<file path="src/rtl/udp_test_pkt_gen.sv">
// udp_test_pkt_gen: UDP test-traffic sequencer for the app/ARP side of udp_ip_mac_top.
// Resolves the destination MAC through ARP with bounded retries, then emits bursts of
// payload packets once per period. Length, pattern and fill byte are taken per packet.
module udp_test_pkt_gen #(
    parameter int unsigned PAYLOAD_MAX = 1472,
    parameter int unsigned PERIOD_DEF  = 125_000_000,
    parameter int unsigned ARP_RETRY   = 3,
    parameter logic [7:0]  LFSR_SEED   = 8'hA5
) (
    input  logic        rgmii_clk,
    input  logic        rstn,
    input  logic        enable,
    input  logic [1:0]  mode,
    input  logic [7:0]  fill_byte,
    input  logic [15:0] len_cfg,
    input  logic [31:0] period_cfg,
    input  logic [7:0]  burst_cfg,
    output logic        app_data_request,
    output logic [15:0] app_data_length,
    output logic        app_data_in_valid,
    output logic [7:0]  app_data_in,
    input  logic        udp_send_ack,
    output logic        arp_req,
    input  logic        arp_found,
    input  logic        mac_not_exist,
    input  logic        mac_send_end,
    output logic [31:0] pkt_count,
    output logic        arp_fail,
    output logic        busy
);

    localparam logic [15:0] LP_LEN_MAX    = 16'(PAYLOAD_MAX);
    localparam logic [31:0] LP_PERIOD_DEF = 32'(PERIOD_DEF);
    localparam logic [7:0]  LP_RETRY      = 8'(ARP_RETRY);

    typedef enum logic [3:0] {
        StIdle,
        StArpReq,
        StArpSend,
        StArpWait,
        StGenReq,
        StWrite,
        StSendWait,
        StGap,
        StCheckArp,
        StFail
    } state_e;

    state_e      r_state;
    state_e      w_state_d;
    logic [31:0] r_timer;
    logic [31:0] r_period;
    logic [7:0]  r_retry;
    logic [7:0]  r_burst_idx;
    logic [15:0] r_len;
    logic [1:0]  r_mode;
    logic [7:0]  r_fill;
    logic [15:0] r_idx;
    logic [7:0]  r_lfsr;
    logic [31:0] r_pkt_count;

    logic        w_expire;
    logic        w_timer_clr;
    logic        w_enter_gen;
    logic        w_burst_more;
    logic [7:0]  w_burst_max;
    logic [15:0] w_len_clamped;
    logic [31:0] w_period_sel;
    logic [7:0]  w_lfsr_next;
    logic [7:0]  w_byte;

    // Derived config values and timer/LFSR helpers
    always_comb begin
        w_period_sel  = (period_cfg == 32'd0) ? LP_PERIOD_DEF : period_cfg;
        w_burst_max   = (burst_cfg == 8'd0) ? 8'd1 : burst_cfg;
        w_burst_more  = ({1'b0, r_burst_idx} + 9'd1) < {1'b0, w_burst_max};
        w_expire      = (r_timer == (r_period - 32'd1));
        // Fibonacci form of x^8+x^6+x^5+x^4+1, shifting towards the MSB
        w_lfsr_next   = {r_lfsr[6:0], r_lfsr[7] ^ r_lfsr[5] ^ r_lfsr[4] ^ r_lfsr[3]};
        if (len_cfg == 16'd0) begin
            w_len_clamped = 16'd1;
        end else if (len_cfg > LP_LEN_MAX) begin
            w_len_clamped = LP_LEN_MAX;
        end else begin
            w_len_clamped = len_cfg;
        end
    end

    // Next-state decode
    always_comb begin
        w_state_d = r_state;
        unique case (r_state)
            StIdle:     if (enable) w_state_d = StArpReq;
            StArpReq:   w_state_d = StArpSend;
            StArpSend:  if (mac_send_end) w_state_d = StArpWait;
            StArpWait: begin
                if (arp_found) begin
                    w_state_d = StGenReq;
                end else if (!enable) begin
                    w_state_d = StIdle;
                end else if (w_expire) begin
                    w_state_d = (r_retry >= LP_RETRY) ? StFail : StArpReq;
                end
            end
            StGenReq:   if (udp_send_ack) w_state_d = StWrite;
            StWrite:    if (r_idx == (r_len - 16'd1)) w_state_d = StSendWait;
            StSendWait: begin
                if (mac_send_end) begin
                    w_state_d = w_burst_more ? StGenReq : StGap;
                end else if (w_expire) begin
                    w_state_d = StCheckArp;
                end
            end
            StGap:      if (w_expire) w_state_d = StCheckArp;
            StCheckArp: begin
                if (!enable) begin
                    w_state_d = StIdle;
                end else if (mac_not_exist) begin
                    w_state_d = StArpReq;
                end else begin
                    w_state_d = StGenReq;
                end
            end
            StFail:     if (!enable) w_state_d = StIdle;
            default:    w_state_d = StIdle;
        endcase
    end

    // Entry strobes for the timed states and for packet setup
    always_comb begin
        w_timer_clr = (w_state_d != r_state) &&
                      ((w_state_d == StArpWait) || (w_state_d == StSendWait) ||
                       (w_state_d == StGap));
        w_enter_gen = (w_state_d == StGenReq) && (r_state != StGenReq);
    end

    // State, timer, counters and per-packet latches
    always_ff @(posedge rgmii_clk) begin
        if (!rstn) begin
            r_state     <= StIdle;
            r_timer     <= 32'd0;
            r_period    <= 32'd0;
            r_retry     <= 8'd0;
            r_burst_idx <= 8'd0;
            r_len       <= 16'd0;
            r_mode      <= 2'd0;
            r_fill      <= 8'd0;
            r_idx       <= 16'd0;
            r_lfsr      <= 8'd0;
            r_pkt_count <= 32'd0;
        end else begin
            r_state <= w_state_d;

            if (w_timer_clr) begin
                r_timer  <= 32'd0;
                r_period <= w_period_sel;
            end else begin
                r_timer <= r_timer + 32'd1;
            end

            if (r_state == StArpReq) begin
                r_retry <= r_retry + 8'd1;
            end else if ((r_state == StIdle) ||
                         ((r_state == StArpWait) && arp_found) ||
                         ((r_state == StCheckArp) && (w_state_d == StArpReq)) ||
                         ((r_state == StFail) && !enable)) begin
                r_retry <= 8'd0;
            end

            if ((r_state == StSendWait) && mac_send_end) begin
                r_burst_idx <= r_burst_idx + 8'd1;
                r_pkt_count <= r_pkt_count + 32'd1;
            end else if (((r_state == StArpWait) && arp_found) ||
                         ((r_state == StCheckArp) && (w_state_d == StGenReq))) begin
                r_burst_idx <= 8'd0;
            end

            if (w_enter_gen) begin
                r_len  <= w_len_clamped;
                r_mode <= mode;
                r_fill <= fill_byte;
                r_idx  <= 16'd0;
                r_lfsr <= LFSR_SEED;
            end else if (r_state == StWrite) begin
                r_idx  <= r_idx + 16'd1;
                r_lfsr <= w_lfsr_next;
            end
        end
    end

    // Payload byte for the current index
    always_comb begin
        w_byte = 8'd0;
        unique case (r_mode)
            2'd0: w_byte = r_idx[7:0];
            2'd1: begin
                if (r_idx < 16'd4) begin
                    unique case (r_idx[1:0])
                        2'd0:    w_byte = r_pkt_count[31:24];
                        2'd1:    w_byte = r_pkt_count[23:16];
                        2'd2:    w_byte = r_pkt_count[15:8];
                        default: w_byte = r_pkt_count[7:0];
                    endcase
                end else begin
                    w_byte = r_idx[7:0];
                end
            end
            2'd2:    w_byte = r_fill;
            default: w_byte = r_lfsr;
        endcase
    end

    // State-decoded outputs
    always_comb begin
        app_data_request  = (r_state == StGenReq);
        app_data_in_valid = (r_state == StWrite);
        app_data_in       = (r_state == StWrite) ? w_byte : 8'd0;
        app_data_length   = r_len;
        arp_req           = (r_state == StArpReq);
        arp_fail          = (r_state == StFail);
        busy              = (r_state != StIdle) && (r_state != StFail);
        pkt_count         = r_pkt_count;
    end

endmodule

</file>
<file path="config.mk">
export PLATFORM = asap7
export DESIGN_NAME = udp_test_pkt_gen
export DESIGN_NICKNAME = d
export VERILOG_FILES = /design/src/rtl/udp_test_pkt_gen.sv
export SDC_FILE = /design/constraint.sdc
export NUM_CORES = 1
export LEC_CHECK = 0
export ABC_CLOCK_PERIOD_IN_PS = 1101
export BUFFER_PORTS_ARGS = -buffer_cell BUFx4_ASAP7_75t_R
export CAP_MARGIN = 20
export CORE_MARGIN = 2
export CORE_UTILIZATION = 45
export CORNER = TC
export CTS_BUF_LIST = BUFx4_ASAP7_75t_R
export DETAILED_ROUTE_END_ITERATION = 8
export PLACE_DENSITY = 0.71
export SYNTH_ARGS = -nofsm -noshare
export SYNTH_HDL_FRONTEND = slang
export SYNTH_SLANG_ARGS = --single-unit
export TNS_END_PERCENT = 1
</file>
<file path="constraint.sdc">
# times in ps, capacitances in fF
create_clock -name rgmii_clk -period 1101 [get_ports rgmii_clk]
set_input_delay 165.15 -clock rgmii_clk [delete_from_list [all_inputs] [get_ports rgmii_clk]]
set_output_delay 165.15 -clock rgmii_clk [all_outputs]
set_load 0.5 [all_outputs]
</file>
<file path="asap7_excerpts/config.mk">
# From asap7/config.mk (excerpt)
# A value set with ?= is a default, which the design's own settings replace.
export DONT_USE_CELLS          = *x1p*_ASAP7* *xp*_ASAP7*
export DONT_USE_CELLS          += SDF* ICG*
export IO_PLACER_H             ?= M4
export IO_PLACER_V             ?= M5
export MIN_ROUTING_LAYER       ?= M2
export MIN_CLK_ROUTING_LAYER   ?= M4
export MAX_ROUTING_LAYER       ?= M7
</file>
<file path="asap7_excerpts/tech.lef">
# From asap7/lef/asap7_tech_1x_201209.lef (excerpt)
LAYER M1
  TYPE ROUTING ;
  DIRECTION VERTICAL ;
  PITCH 0.036 ;
  WIDTH 0.018 ;
END M1
LAYER M2
  TYPE ROUTING ;
  DIRECTION HORIZONTAL ;
  WIDTH 0.018 ;
  PITCH 0.045 0.036 ;
END M2
LAYER M3
  TYPE ROUTING ;
  DIRECTION VERTICAL ;
  PITCH 0.036 ;
  WIDTH 0.018 ;
END M3
LAYER M4
  TYPE ROUTING ;
  DIRECTION HORIZONTAL ;
  PITCH 0.048 ;
  WIDTH 0.024 ;
END M4
LAYER M5
  TYPE ROUTING ;
  DIRECTION VERTICAL ;
  PITCH 0.048 ;
  WIDTH 0.024 ;
END M5
LAYER M6
  TYPE ROUTING ;
  DIRECTION HORIZONTAL ;
  PITCH 0.064 ;
  WIDTH 0.032 ;
END M6
LAYER M7
  TYPE ROUTING ;
  DIRECTION VERTICAL ;
  PITCH 0.064 ;
  WIDTH 0.032 ;
  TYPE ROUTING ;
  DIRECTION VERTICAL ;
END M7
# From asap7/lef/asap7sc7p5t_28_R_1x_220121a.lef (excerpt)
SITE asap7sc7p5t
  CLASS CORE ;
  SIZE 0.054 BY 0.270 ;
END asap7sc7p5t
</file>
<file path="asap7_excerpts/setRC.tcl">
# From asap7/setRC.tcl (excerpt)
# kohm/um and fF/um, for estimates until the routed wires are extracted.
set_layer_rc -layer M2 -resistance 4.62311E-02 -capacitance 1.84542E-01
set_layer_rc -layer M3 -resistance 3.63251E-02 -capacitance 1.53955E-01
set_layer_rc -layer M4 -resistance 2.03083E-02 -capacitance 1.89434E-01
set_layer_rc -layer M5 -resistance 1.93005E-02 -capacitance 1.71593E-01
set_layer_rc -layer M6 -resistance 1.18619E-02 -capacitance 1.76146E-01
set_layer_rc -layer M7 -resistance 1.25311E-02 -capacitance 1.47030E-01
set_wire_rc -signal -resistance 3.23151E-02 -capacitance 1.73323E-01
set_wire_rc -clock -resistance 5.13971E-02 -capacitance 1.44549E-01
</file>
<file path="asap7_excerpts/cells.lib">
/* An excerpt, not the whole library; the values are those that the flow read. Cells: for some kinds
   of gate, the type with the most total area after synthesis (run 1). Some cells of the worst setup
   path after layout (run 1) are included. Some of that path's arcs have their delay table, in full.
   Units and nominal conditions, the same in each file, are given once. Everything else is left out.
   */
/* asap7/lib/NLDM/asap7sc7p5t_OA_RVT_TT_nldm_211120.lib.gz */
library (asap7sc7p5t_OA_RVT_TT_nldm_211120) {
  delay_model : table_lookup;
  capacitive_load_unit (1,ff);
  leakage_power_unit : "1pW";
  time_unit : "1ps";
  voltage_unit : "1V";
  input_threshold_pct_fall : 50;
  input_threshold_pct_rise : 50;
  nom_temperature : 25;
  nom_voltage : 0.7;
  output_threshold_pct_fall : 50;
  output_threshold_pct_rise : 50;
  slew_lower_threshold_pct_fall : 10;
  slew_lower_threshold_pct_rise : 10;
  slew_upper_threshold_pct_fall : 90;
  slew_upper_threshold_pct_rise : 90;
  operating_conditions (PVT_0P7V_25C) {
    process : 1;
    temperature : 25;
    voltage : 0.7;
  }
  cell (OA211x2_ASAP7_75t_R) {
    area : 0.11664;
    leakage_power () {
      value : 158.446;
    }
    pin (Y) {
      direction : output;
      function : "(A1 * B * C) + (A2 * B * C)";
    }
    pin (A1) {
      direction : input;
      capacitance : 0.488092;
      rise_capacitance : 0.483123;
      fall_capacitance : 0.488092;
    }
    pin (A2) {
      direction : input;
      capacitance : 0.516908;
      rise_capacitance : 0.516651;
      fall_capacitance : 0.516908;
    }
    pin (B) {
      direction : input;
      capacitance : 0.393812;
      rise_capacitance : 0.393812;
      fall_capacitance : 0.387549;
    }
    pin (C) {
      direction : input;
      capacitance : 0.404454;
      rise_capacitance : 0.404454;
      fall_capacitance : 0.395856;
    }
  }
}
/* asap7/lib/NLDM/asap7sc7p5t_SEQ_RVT_TT_nldm_220123.lib */
library (asap7sc7p5t_SEQ_RVT_TT_nldm_220123) {
  lu_table_template (delay_template_7x7) {
    variable_1 : input_net_transition;
    variable_2 : total_output_net_capacitance;
  }
  cell (DFFHQNx1_ASAP7_75t_R) {
    area : 0.2916;
    leakage_power () {
      value : 229.737;
    }
    pin (QN) {
      direction : output;
      function : "IQN";
      timing () {
        related_pin : "CLK";
        timing_sense : non_unate;
        timing_type : rising_edge;
        cell_rise (delay_template_7x7) {
          index_1 ("5, 10, 20, 40, 80, 160, 320");
          index_2 ("0.72, 1.44, 2.88, 5.76, 11.52, 23.04, 46.08");
          values ( \
            "46.8856, 51.7585, 59.6949, 73.0025, 96.6372, 142.289, 233.065", \
            "48.6113, 53.4897, 61.4278, 74.7336, 98.3684, 144.016, 234.801", \
            "51.8696, 56.7494, 64.6866, 77.9935, 101.628, 147.28, 238.056", \
            "57.2704, 62.1524, 70.0953, 83.3979, 107.046, 152.682, 243.462", \
            "64.7174, 69.5804, 77.5282, 90.8352, 114.478, 160.117, 250.894", \
            "74.8327, 79.7006, 87.6505, 100.964, 124.6, 170.263, 261.046", \
            "88.0252, 92.9301, 100.866, 114.184, 137.832, 183.475, 274.383" \
          );
        }
      }
    }
    pin (CLK) {
      direction : input;
      capacitance : 0.474736;
      rise_capacitance : 0.474467;
      fall_capacitance : 0.474736;
    }
    pin (D) {
      direction : input;
      capacitance : 0.558822;
      rise_capacitance : 0.558822;
      fall_capacitance : 0.555706;
    }
    ff (IQN,IQNN) {
      clocked_on : "CLK";
      next_state : "!D";
    }
  }
}
/* asap7/lib/NLDM/asap7sc7p5t_SIMPLE_RVT_TT_nldm_211120.lib.gz */
library (asap7sc7p5t_SIMPLE_RVT_TT_nldm_211120) {
  lu_table_template (delay_template_7x7_x1) {
    variable_1 : input_net_transition;
    variable_2 : total_output_net_capacitance;
  }
  cell (AND2x2_ASAP7_75t_R) {
    area : 0.08748;
    pin (Y) {
      direction : output;
      function : "(A * B)";
      timing () {
        related_pin : "B";
        timing_sense : positive_unate;
        timing_type : combinational;
        cell_rise (delay_template_7x7_x1) {
          index_1 ("5, 10, 20, 40, 80, 160, 320");
          index_2 ("1.44, 2.88, 5.76, 11.52, 23.04, 46.08, 92.16");
          values ( \
            "19.3874, 22.9997, 29.2926, 41.028, 63.9819, 109.645, 200.823", \
            "21.042, 24.6474, 30.9179, 42.684, 65.5665, 111.298, 202.421", \
            "24.0901, 27.6689, 33.958, 45.7099, 68.6626, 114.338, 205.529", \
            "29.1856, 32.8519, 39.2134, 50.9233, 73.883, 119.549, 210.757", \
            "35.9253, 39.6315, 46.0417, 57.8838, 80.9535, 126.654, 217.862", \
            "44.7857, 48.6958, 55.1477, 66.9493, 90.0904, 136.087, 227.247", \
            "55.5272, 59.9823, 66.7524, 78.5316, 101.355, 147.208, 238.648" \
          );
        }
      }
    }
    pin (A) {
      direction : input;
      capacitance : 0.483326;
      rise_capacitance : 0.483326;
      fall_capacitance : 0.470103;
    }
    pin (B) {
      direction : input;
      capacitance : 0.526322;
      rise_capacitance : 0.526025;
      fall_capacitance : 0.526322;
    }
  }
  cell (AND3x1_ASAP7_75t_R) {
    area : 0.08748;
    leakage_power () {
      value : 100.76;
    }
    pin (Y) {
      direction : output;
      function : "(A * B * C)";
    }
    pin (A) {
      direction : input;
      capacitance : 0.589755;
      rise_capacitance : 0.589102;
      fall_capacitance : 0.589755;
    }
    pin (B) {
      direction : input;
      capacitance : 0.553015;
      rise_capacitance : 0.553015;
      fall_capacitance : 0.541101;
    }
    pin (C) {
      direction : input;
      capacitance : 0.55229;
      rise_capacitance : 0.55229;
      fall_capacitance : 0.539277;
    }
  }
  cell (NAND2x1_ASAP7_75t_R) {
    area : 0.08748;
    leakage_power () {
      value : 91.2355;
    }
    pin (Y) {
      direction : output;
      function : "(!A) + (!B)";
    }
    pin (A) {
      direction : input;
      capacitance : 0.990183;
      rise_capacitance : 0.990183;
      fall_capacitance : 0.953971;
    }
    pin (B) {
      direction : input;
      capacitance : 0.990331;
      rise_capacitance : 0.988843;
      fall_capacitance : 0.990331;
    }
  }
  cell (XNOR2x2_ASAP7_75t_R) {
    area : 0.16038;
    leakage_power () {
      value : 236.537;
    }
    pin (Y) {
      direction : output;
      function : "(A * B) + (!A * !B)";
    }
    pin (A) {
      direction : input;
      capacitance : 0.972655;
      rise_capacitance : 0.968393;
      fall_capacitance : 0.972655;
    }
    pin (B) {
      direction : input;
      capacitance : 0.940348;
      rise_capacitance : 0.940348;
      fall_capacitance : 0.83577;
    }
  }
}
</file>
======== Cells and area after synthesis (run 1), for the excerpt's cell types ========
instances and area
  cell type         count  area (sq um)
  DFFHQNx1          161    46.948
  NAND2x1           115    10.060
  XNOR2x2           59     9.462
  AND3x1            95     8.311
  OA211x2           66     7.698
  AND2x2            39     3.412
  other types (27)  637    58.655
  total             1172   144.546

======== Slew, load and delay along the final worst setup path (run 1) ========
With extracted wires. A load is pins plus wire; the timer also models wire resistance, so a delay can differ from the table's value at that load.
launch
  kind .................................... reg-to-reg
  launch clock arrival .................... 80.9 ps
arcs
  cell type  timing arc  edge in and out  input wire delay (ps)  input slew (ps)  fanout  load (fF)  cell delay (ps)
  DFFHQNx1   CLK to QN   rise to rise     0.0                    32.2             7       5.71       80.6
  AND5x1     B to Y      rise to rise     1.0                    62.2             7       5.45       67.2
  AND3x1     B to Y      rise to rise     1.0                    59.0             3       2.63       42.3
  AND4x1     D to Y      rise to rise     0.2                    30.2             6       5.74       56.3
  AND2x2     B to Y      rise to rise     1.0                    59.9             2       2.05       34.0
  XNOR2x2    B to Y      rise to fall     0.1                    15.8             1       0.55       34.9
  OR5x1      D to Y      fall to fall     0.0                    8.9              1       0.51       44.2
  OR5x1      C to Y      fall to fall     0.0                    14.2             5       4.75       63.7
  AO21x1     A1 to Y     fall to fall     1.4                    47.4             3       2.02       36.5
  OR4x1      D to Y      fall to fall     0.2                    19.6             19      18.06      101.0
  BUFx3      A to Y      fall to fall     2.7                    136.8            30      26.47      68.7
  AND2x2     B to Y      fall to fall     5.7                    76.8             19      14.24      61.4
  OA211x2    B to Y      fall to fall     2.1                    58.8             1       0.65       52.0
end of the path
  arrival ................................. 839.6 ps
  data required time ...................... 1176.0 ps
  slack ................................... 336.5 ps

==> summary.txt, run 1 <==
status: finished clean
DRT antenna net count: 0
fin. max-slew vios: 0
Die W: 21.9 µm
GP Congestion: 0.600
vias in the first global route: 9816
Finish-stage setup viols: 0
Util after Layout: 52.1%
initial core utilization: 46.2%
Seq cells post-synth: 161
CTS root buf: BUFx4
CP Class: register to register
H-tree levels: 4
Die Footprint: 481 µm²
Skew-Pair Late Insertion Delay: 83 ps
fin cells: 1412
GRT Total Usage: 7.90%
final worst slack: 336 ps
f_max: 1310 MHz
Post-synth ARST share: 0%
Crit-path slowest cell: OR4x1
setup bufs post-CTS: 0
Final Skew: 8.65 ps
Worst-Margin Slew: 254 ps
Area Overhead vs Synth: 12.8%
Die H: 21.9 µm
IO Count: 134
drt pass-1 iters: 4
pwr dens: 6360 nW/µm²
RSZ-0062 raised after global routing: false
Yosys cell types: 33
crit path max fanout: 30
hpwl dp: 2460 µm
Period minus WS final: 765 ps
total number of vias: 10783
main flop type after synthesis: DFFHQNx1
multi-input logic area: 87.3 µm²
YS warnings: 1
nets@finish: 1342
Reg area: 46.9 µm²
Rows: 65
post-route DRC violation count: 0
Critical Path, Cell by Cell: AND5x1 -> AND3x1 -> AND4x1 -> AND2x2 -> XNOR2x2 -> OR5x1 -> OR5x1 -> AO21x1 -> OR4x1 -> BUFx3 -> AND2x2 -> OA211x2
commonest cells after routing, fill and taps aside: DFFHQNx1, BUFx4, INVx1
CP max stage delay: 101 ps
wire length per cell: 2.27 µm
ratio of cells with drive above 1 in the final layout: 33.3%
clock transition at the registers of the reported paths: 32 ps
fin crit share: 69.4%
Post-Place Cells: 1380
HP Class: register to register
Core ar.: 313 µm²
Mean Syn Cell Area: 0.123 µm²
critical path capture point type: register
TritonCTS Buffers: 17
Max VDD drop: 2.75 mV
Hold Vio Cnt, Final: 0
CTS hold repair buffers: 0
Starting DRT DRC Count: 276
CTS tree: built
CP top delay family: simple AND/OR/NAND/NOR gates
input/output buffers: 128
cell area after synthesis: 145 µm²
global-route wire length before repair: 5010 µm
Max clock buf depth: 2
max-capacitance violation count: 0
DR vias/cell: 7.64
leakage power: 160 nW
total clock sinks: 161
most common cell after layout, fill and taps aside: DFFHQNx1
Syn Inst Count: 1172
DP Worst Slack: 318 ps
Inserted Diodes: 0
GRT overflow: 0
total wire length: 3210 µm
# fillers: 1641
Setup TNS Final: 0 ps
Post-CTS Resized: 0
buffer and inverter count on the worst path: 1
Power, Total: 0.00104 W
Slew HR: 20.5%
largest net degree at the start of global routing: 116
crit path launch type: register
part of the Yosys area used for sequential elements: 32.5%
worst path required time: 1176 ps
Worst Path Arrival: 840 ps
==> cell usage after synthesis, types with 5 or more instances <==
cell type  count  area [µm²]
AO21x1        64        5.60
OR2x2         28        2.45
XNOR2x2       59        9.46
AND5x1        14        1.63
DFFHQNx1     161        46.9
OR5x1         24        2.80
INVx1        137        5.99
OAI21x1       23        2.68
AOI221x1      13        2.65
OA211x2       66        7.70
AND4x1        47        4.80
AND2x2        39        3.41
OA21x2        32        3.27
AND3x1        95        8.31
OAI22x1        5       0.729
OR3x1         62        5.42
AOI21x1       24        2.80
BUFx2         58        4.23
XOR2x2        32        5.13
OR4x1         27        2.76
NAND2x1      115        10.1
NOR2x1        21        1.84
==> power breakdown <==
group | switching (W) | internal [W] | leakage [nW]
Combinational | 0.000297 | 0.000348 | 120
Sequential | 0.0000472 | 0.000226 | 35.3
Clock | 0.0000795 | 0.0000390 | 4.53
Total | 0.000424 | 0.000613 | 160
==> final cells by class <==
type | count | area share, %
clock buffer | 17 | 1.06
clock inverter | 15 | 2.24
inverter | 137 | 3.67
multi-input combinational | 815 | 53.5
sequential | 161 | 28.8
tap | 130 | 2.32
tie | 5 | 0.134
timing repair buffer | 132 | 8.22
==> routing by layer <==
layer | vias up | GRT usage [%] | wire length (µm)
M4 | 113 | 2.40 | 248
M5 | 0 | 1.95 | 113
M6 | 0 | 0 | 0
M1 | 4311 | - | -
M3 | 542 | 16.4 | 1600
M7 | - | 0 | 0
M2 | 5817 | 17.4 | 1250
==> per-stage QoR <==
step	instance area, µm²	hold WS, ps
2_1_floorplan	145	64.6
3_5_place_dp	158	66.8
3_3_place_gp	158	66.5
5_1_grt	163	68.9
6_report	163	66.6
4_1_cts	163	66.4
==> cells by family after synthesis <==
kind of cell | share of synthesized area (%)
simple gates | 30.6
compound gates | 19.5
other cells | 0.0303
flops | 32.5
buf+inv | 7.07
xor+xnor | 10.1
fa+ha+maj | 0.182
==> flip-flops by register name, indices dropped and copies added, names as in the netlist, 11 cells and up <==
signal           cells
app_data_length     11
r_period            32
pkt_count           32
r_timer             32
r_idx               16
==> worst register-to-register path: stages, from the launching register on <==
cell and delay (ps):
DFFHQNx1 81, AND5x1 68, AND3x1 43, AND4x1 57
AND2x2 35, XNOR2x2 35, OR5x1 44, OR5x1 64
AO21x1 38, OR4x1 101, BUFx3 71, AND2x2 67
OA211x2 54
==> final timing paths <==
kind                                  start  cells after the start          to  slack, ps
worst max-delay path            r_period[1]                     12   r_lfsr[4]        336
worst min register to register   r_retry[7]                      2  r_retry[7]         67
worst min-delay path             r_retry[7]                      2  r_retry[7]         67
worst max register to register  r_period[1]                     12   r_lfsr[4]        336
(Power assumes the default switching activity.)
==> inputs of run 2 (changes only) <==
Settings changed: ABC_CLOCK_PERIOD_IN_PS 1101 to 610, PLACE_DENSITY 0.71 to 0.73.
Clock period 1101 ps to 610 ps, I/O delays scaled along.
==> summary.txt, run 2 (synthesis gave the netlist of run 1 again) <==
setup bufs post-CTS: 0 (unchanged)
max-capacitance violation count: 0 (unchanged)
total wire length: 3260 µm (+1.3%)
initial core utilization: 46.2% (unchanged)
Internal Power: 0.00113 W (+85%)
CP Class: register to register
Starting DRT DRC Count: 289 (+4.7%)
CP max stage delay: 61 ps (-40 ps)
Clk pwr share: 9.9% (-1.5 points)
Area Overhead vs Synth: 13.8%
CTS tree: built
Max VDD drop: 5.41 mV (+97%)
critical path capture point type: register
commonest cells after routing, fill and taps aside: DFFHQNx1, BUFx4, INVx1
Die Footprint: 481 µm² (unchanged)
total number of vias: 11011 (+2.1%)
clock transition at the registers of the reported paths: 30 ps (-2 ps)
IO Count: 134 (unchanged)
Inserted Diodes: 0 (unchanged)
fin. max-slew vios: 0 (unchanged)
Worst-Margin Slew: 239 ps (-15.5 ps)
Die W: 21.9 µm (unchanged)
GRT Total Usage: 7.96% (+0.063 points)
Worst Path Arrival: 658 ps (-182 ps)
leakage power: 167 nW (+4.4%)
status: finished clean
Hold Vio Cnt, Final: 0 (unchanged)
FF-to-FF setup slack: 17 ps (-319 ps)
Finish-stage setup viols: 0 (unchanged)
fin crit share: 97.2% (+28 points)
Period minus WS final: 593 ps (-172 ps)
hpwl dp: 2530 µm (+3.0%)
CP top delay family: simple AND/OR/NAND/NOR gates
Final Skew: 6.85 ps (-1.79 ps)
buffer and inverter count on the worst path: 0 (-1)
pwr dens: 11500 nW/µm² (+81%)
combinational group share of total power: 65.4% (+3.1 points)
largest net degree at the start of global routing: 116 (unchanged)
Die H: 21.9 µm (unchanged)
CTS root buf: BUFx4
crit path launch type: register
most frequent cell on the critical path: OR5x1
Post-CTS Resized: 0 (unchanged)
Util after Layout: 52.6% (+0.44 points)
CTS hold repair buffers: 0 (unchanged)
total clock sinks: 161 (unchanged)
TritonCTS Buffers: 17 (unchanged)
fin cells: 1452 (+2.8%)
Crit-path slowest cell: DFFHQNx1
DRT antenna net count: 0 (unchanged)
RSZ-0062 raised after global routing: false
nets@finish: 1382 (+3.0%)
sw power: 0.000761 W (+79%)
HP Class: primary input to register
Reg power frac: 24.7% (-1.6 points)
ratio of cells with drive above 1 in the final layout: 35.3% (+2.0 points)
H-tree levels: 4 (unchanged)
global-route wire length before repair: 5060 µm (+0.90%)
vias in the first global route: 9928 (+1.1%)
Max clock buf depth: 2 (unchanged)
input/output buffers: 128 (unchanged)
DR vias/cell: 7.58 (-0.70%)
crit path max fanout: 5 (-83%)
Post-Place Cells: 1420 (+2.9%)
f_max: 1690 MHz (+29%)
worst path required time: 675 ps (-501 ps)
Rows: 65 (unchanged)
GP Congestion: 0.594 (-1.1%)
wire length per cell: 2.24 µm (-1.5%)
Core ar.: 313 µm² (unchanged)
Skew-Pair Late Insertion Delay: 80 ps (-3 ps)
most common cell after layout, fill and taps aside: DFFHQNx1
Switching Fraction: 40.1% (-0.75 points)
post-route DRC violation count: 0 (unchanged)
GRT overflow: 0 (unchanged)
Critical Path, Cell by Cell: OR5x1 -> OR5x1 -> OR5x1 -> OR5x1 -> OR4x1 -> OR4x1 -> OR3x1 -> OR3x1 -> OR4x1 -> XOR2x2 -> AND3x1
drt pass-1 iters: 5 (+1)
Slew HR: 25.3% (+4.8 points)
## run 2: path summary, 6_finish.rpt
check / start / end / depth (start not counted)
setup / recovery: r_timer[2] / r_timer[31] / 11
hold / removal: period_cfg[24] / r_period[24] / 3
setup reg to reg: r_timer[2] / r_timer[31] / 11
hold reg to reg: r_retry[7] / r_retry[7] / 2
## run 2: final cells by class
class	instances	area, µm²
Clock buffer	17	1.74
Clock inverter	15	1.37
Fill cell	1646	148
Inverter	137	5.99
Multi-Input combinational cell	815	87.3
Sequential cell	161	46.9
Tap cell	130	3.79
Tie cell	5	0.219
Timing Repair Buffer	172	17.1
## run 2: worst min-delay path, cell delays in order
cell      delay (ps)
BUFx4             22
INVx1              9
AOI221x1          13
## run 2: power groups by stage
stage / clock, W / combinational, W / sequential, W
floorplan: 0 / 0.00107 / 0.000479
global placement: 0 / 0.00122 / 0.000483
detailed placement: 0 / 0.00123 / 0.000483
CTS: 0.000190 / 0.00123 / 0.000468
global route: 0.000199 / 0.00129 / 0.000473
finish: 0.000187 / 0.00124 / 0.000469
## run 2: layer usage
metal,up-vias,wire [µm],global-route usage [%]
M6,0,0,0
M7,-,0,0
M4,119,236,1.87
M2,5932,1240,17.4
M1,4391,-,-
M3,569,1660,16.8
M5,0,123,2.27
## run 2: stage by stage
step	power (W)	TNS, ps	setup WS (ps)	area [µm²]	hold slack [ps]
finish	0.00189	0	17.1	164	40.6
global route	0.00196	0	2.66	164	35.4
CTS	0.00189	0	20.8	164	37.3
detailed placement	0.00172	-20.4	-14.7	161	66.7
global placement	0.00170	-16.2	-12.7	161	66.6
floorplan	0.00155	-18.7	-18.7	145	64.6
==> inputs of run 3 (changes only) <==
Settings changed: BUFFER_PORTS_ARGS -buffer_cell BUFx4_ASAP7_75t_R to -buffer_cell BUFx2_ASAP7_75t_R, CAP_MARGIN 20 to 0, CORE_MARGIN 2 to 1.
==> summary.txt, run 3 (synthesis gave the netlist of run 1 again) <==
largest net degree at the start of global routing: 114 (-1.7%)
Finish-stage setup viols: 0 (unchanged)
status: finished clean
total number of vias: 10927 (-0.76%)
drt pass-1 iters: 4 (-1)
vias in the first global route: 10034 (+1.1%)
Post-Place Cells: 1422 (+0.14%)
leakage power: 158 nW (-5.5%)
placed instance area: 158 µm² (-2.3%)
Post-CTS Resized: 0 (unchanged)
GP Congestion: 0.583 (-1.7%)
Die Footprint: 397 µm² (-17%)
HP Class: primary input to register
IO Count: 134 (unchanged)
f_max: 1680 MHz (-0.11%)
initial core utilization: 45.4% (-0.84 points)
Fin Hold WS: 32.1 ps (-8.52 ps)
GRT overflow: 0 (unchanged)
Die W: 19.9 µm (-9.1%)
Crit-path slowest cell: OR5x1
Skew-Pair Late Insertion Delay: 81 ps (about the same)
CTS hold repair buffers: 0 (unchanged)
max-capacitance violation count: 0 (unchanged)
clock transition at the registers of the reported paths: 31 ps (about the same)
Rows: 66 (+1.5%)
CTS tree: built
fin. max-slew vios: 0 (unchanged)
# fillers: 1673 (+1.6%)
global-route wire length before repair: 4900 µm (-3.1%)
Worst-Margin Slew: 231 ps (-8.18 ps)
Core ar.: 319 µm² (+1.8%)
most common cell after layout, fill and taps aside: DFFHQNx1
commonest cells after routing, fill and taps aside: DFFHQNx1, INVx1, BUFx2
input/output buffers: 128 (unchanged)
total clock sinks: 161 (unchanged)
setup bufs post-CTS: 0 (unchanged)
CP Class: register to register
H-tree levels: 4 (unchanged)
hpwl dp: 2390 µm (-5.5%)
GRT Total Usage: 9.64% (+1.7 points)
Period minus WS final: 593 ps (+0.632 ps)
Hold Vio Cnt, Final: 0 (unchanged)
TritonCTS Buffers: 17 (unchanged)
Max VDD drop: 5.87 mV (+8.5%)
pwr dens: 11800 nW/µm² (+2.1%)
CP max stage delay: 66 ps (+5 ps)
post-route DRC violation count: 0 (unchanged)
total wire length: 3120 µm (-4.1%)
DR vias/cell: 7.52 (-0.90%)
Final Skew: 7.73 ps (+0.880 ps)
RSZ-0062 raised after global routing: false
fin area: 161 µm² (-1.9%)
wire length per cell: 2.15 µm (-4.2%)
fin crit share: 97.3% (+0.10 points)
Max clock buf depth: 2 (unchanged)
fin cells: 1454 (+0.14%)
DRT antenna net count: 0 (unchanged)
Die H: 19.9 µm (-9.1%)
crit path max fanout: 38 (+33)
ratio of cells with drive above 1 in the final layout: 35.4% (+0.076 points)
most frequent cell on the critical path: OR5x1
CTS root buf: BUFx4
Starting DRT DRC Count: 295 (+2.1%)
nets@finish: 1382 (unchanged)
Slew HR: 27.9% (+2.6 points)
Worst Path Arrival: 658 ps (about the same)
Critical Path, Cell by Cell: AND5x1 -> AND4x1 -> AND2x2 -> XNOR2x2 -> AO211x2 -> OR5x1 -> OR5x1 -> AO21x1 -> OR4x1 -> BUFx6f -> OR3x1 -> AOI21x1
Area Overhead vs Synth: 11.6%
worst path required time: 674 ps (about the same)
crit path launch type: register
critical path capture point type: register
Inserted Diodes: 0 (unchanged)
[run 3: critical path: cells and delay by family, from the launching register on]
kind,cells,cell delay (ps)
XOR/XNOR,1,37
flip-flops,1,61
buffers and inverters,1,33
AND/OR/NAND/NOR,7,352
AO/OA/AOI/OAI,3,73
[run 3: final timing paths]
path	slack, ps	from	depth (start not counted)	end
hold / removal	32	period_cfg[24]	3	r_period[24]
setup reg to reg	17	r_period[6]	12	app_data_length[9]
setup / recovery	17	r_period[6]	12	app_data_length[9]
hold reg to reg	68	r_retry[7]	2	r_retry[7]
[run 3: metal layers]
metal	GRT usage [%]	vias up	routed length, µm	part of all wire [%]
M1	-	4391	-	-
M3	19.8	578	1560	50
M2	21.9	5849	1180	38
M7	0	-	0	0
M6	0	0	0	0
M5	2.64	0	114	3.7
M4	2.53	109	264	8.5
[run 3: per-stage QoR]
step / total power (W) / utilization, % / setup WS [ps] / setup TNS (ps)
6_report: 0.00190 / 50.6 / 16.5 / 0
5_1_grt: 0.00196 / 50.6 / 0.789 / 0
4_1_cts: 0.00189 / 50.6 / 20.6 / 0
3_5_place_dp: 0.00171 / 49.5 / -7.71 / -7.71
3_3_place_gp: 0.00170 / 49.5 / -7.77 / -7.77
2_1_floorplan: 0.00155 / - / -18.7 / -18.7
[run 3: power breakdown]
part	switching, W	total, W	internal, W	leakage, nW
logic	0.000577	0.00123	0.000657	119
clock network	0.000125	0.000190	0.0000654	3.74
registers	0.0000641	0.000471	0.000407	35.3
total	0.000767	0.00190	0.00113	158
[run 3: layout make-up]
type	instances	area [µm²]	share of cell area, %
Multi-Input combinational cell	815	87.3	54.1
Sequential cell	161	46.9	29.1
Inverter	137	6.01	3.72
Tap cell	132	3.85	2.39
Clock buffer	18	1.84	1.14
Clock inverter	14	1.74	1.08
Tie cell	5	0.219	0.136
Timing Repair Buffer	172	13.4	8.28
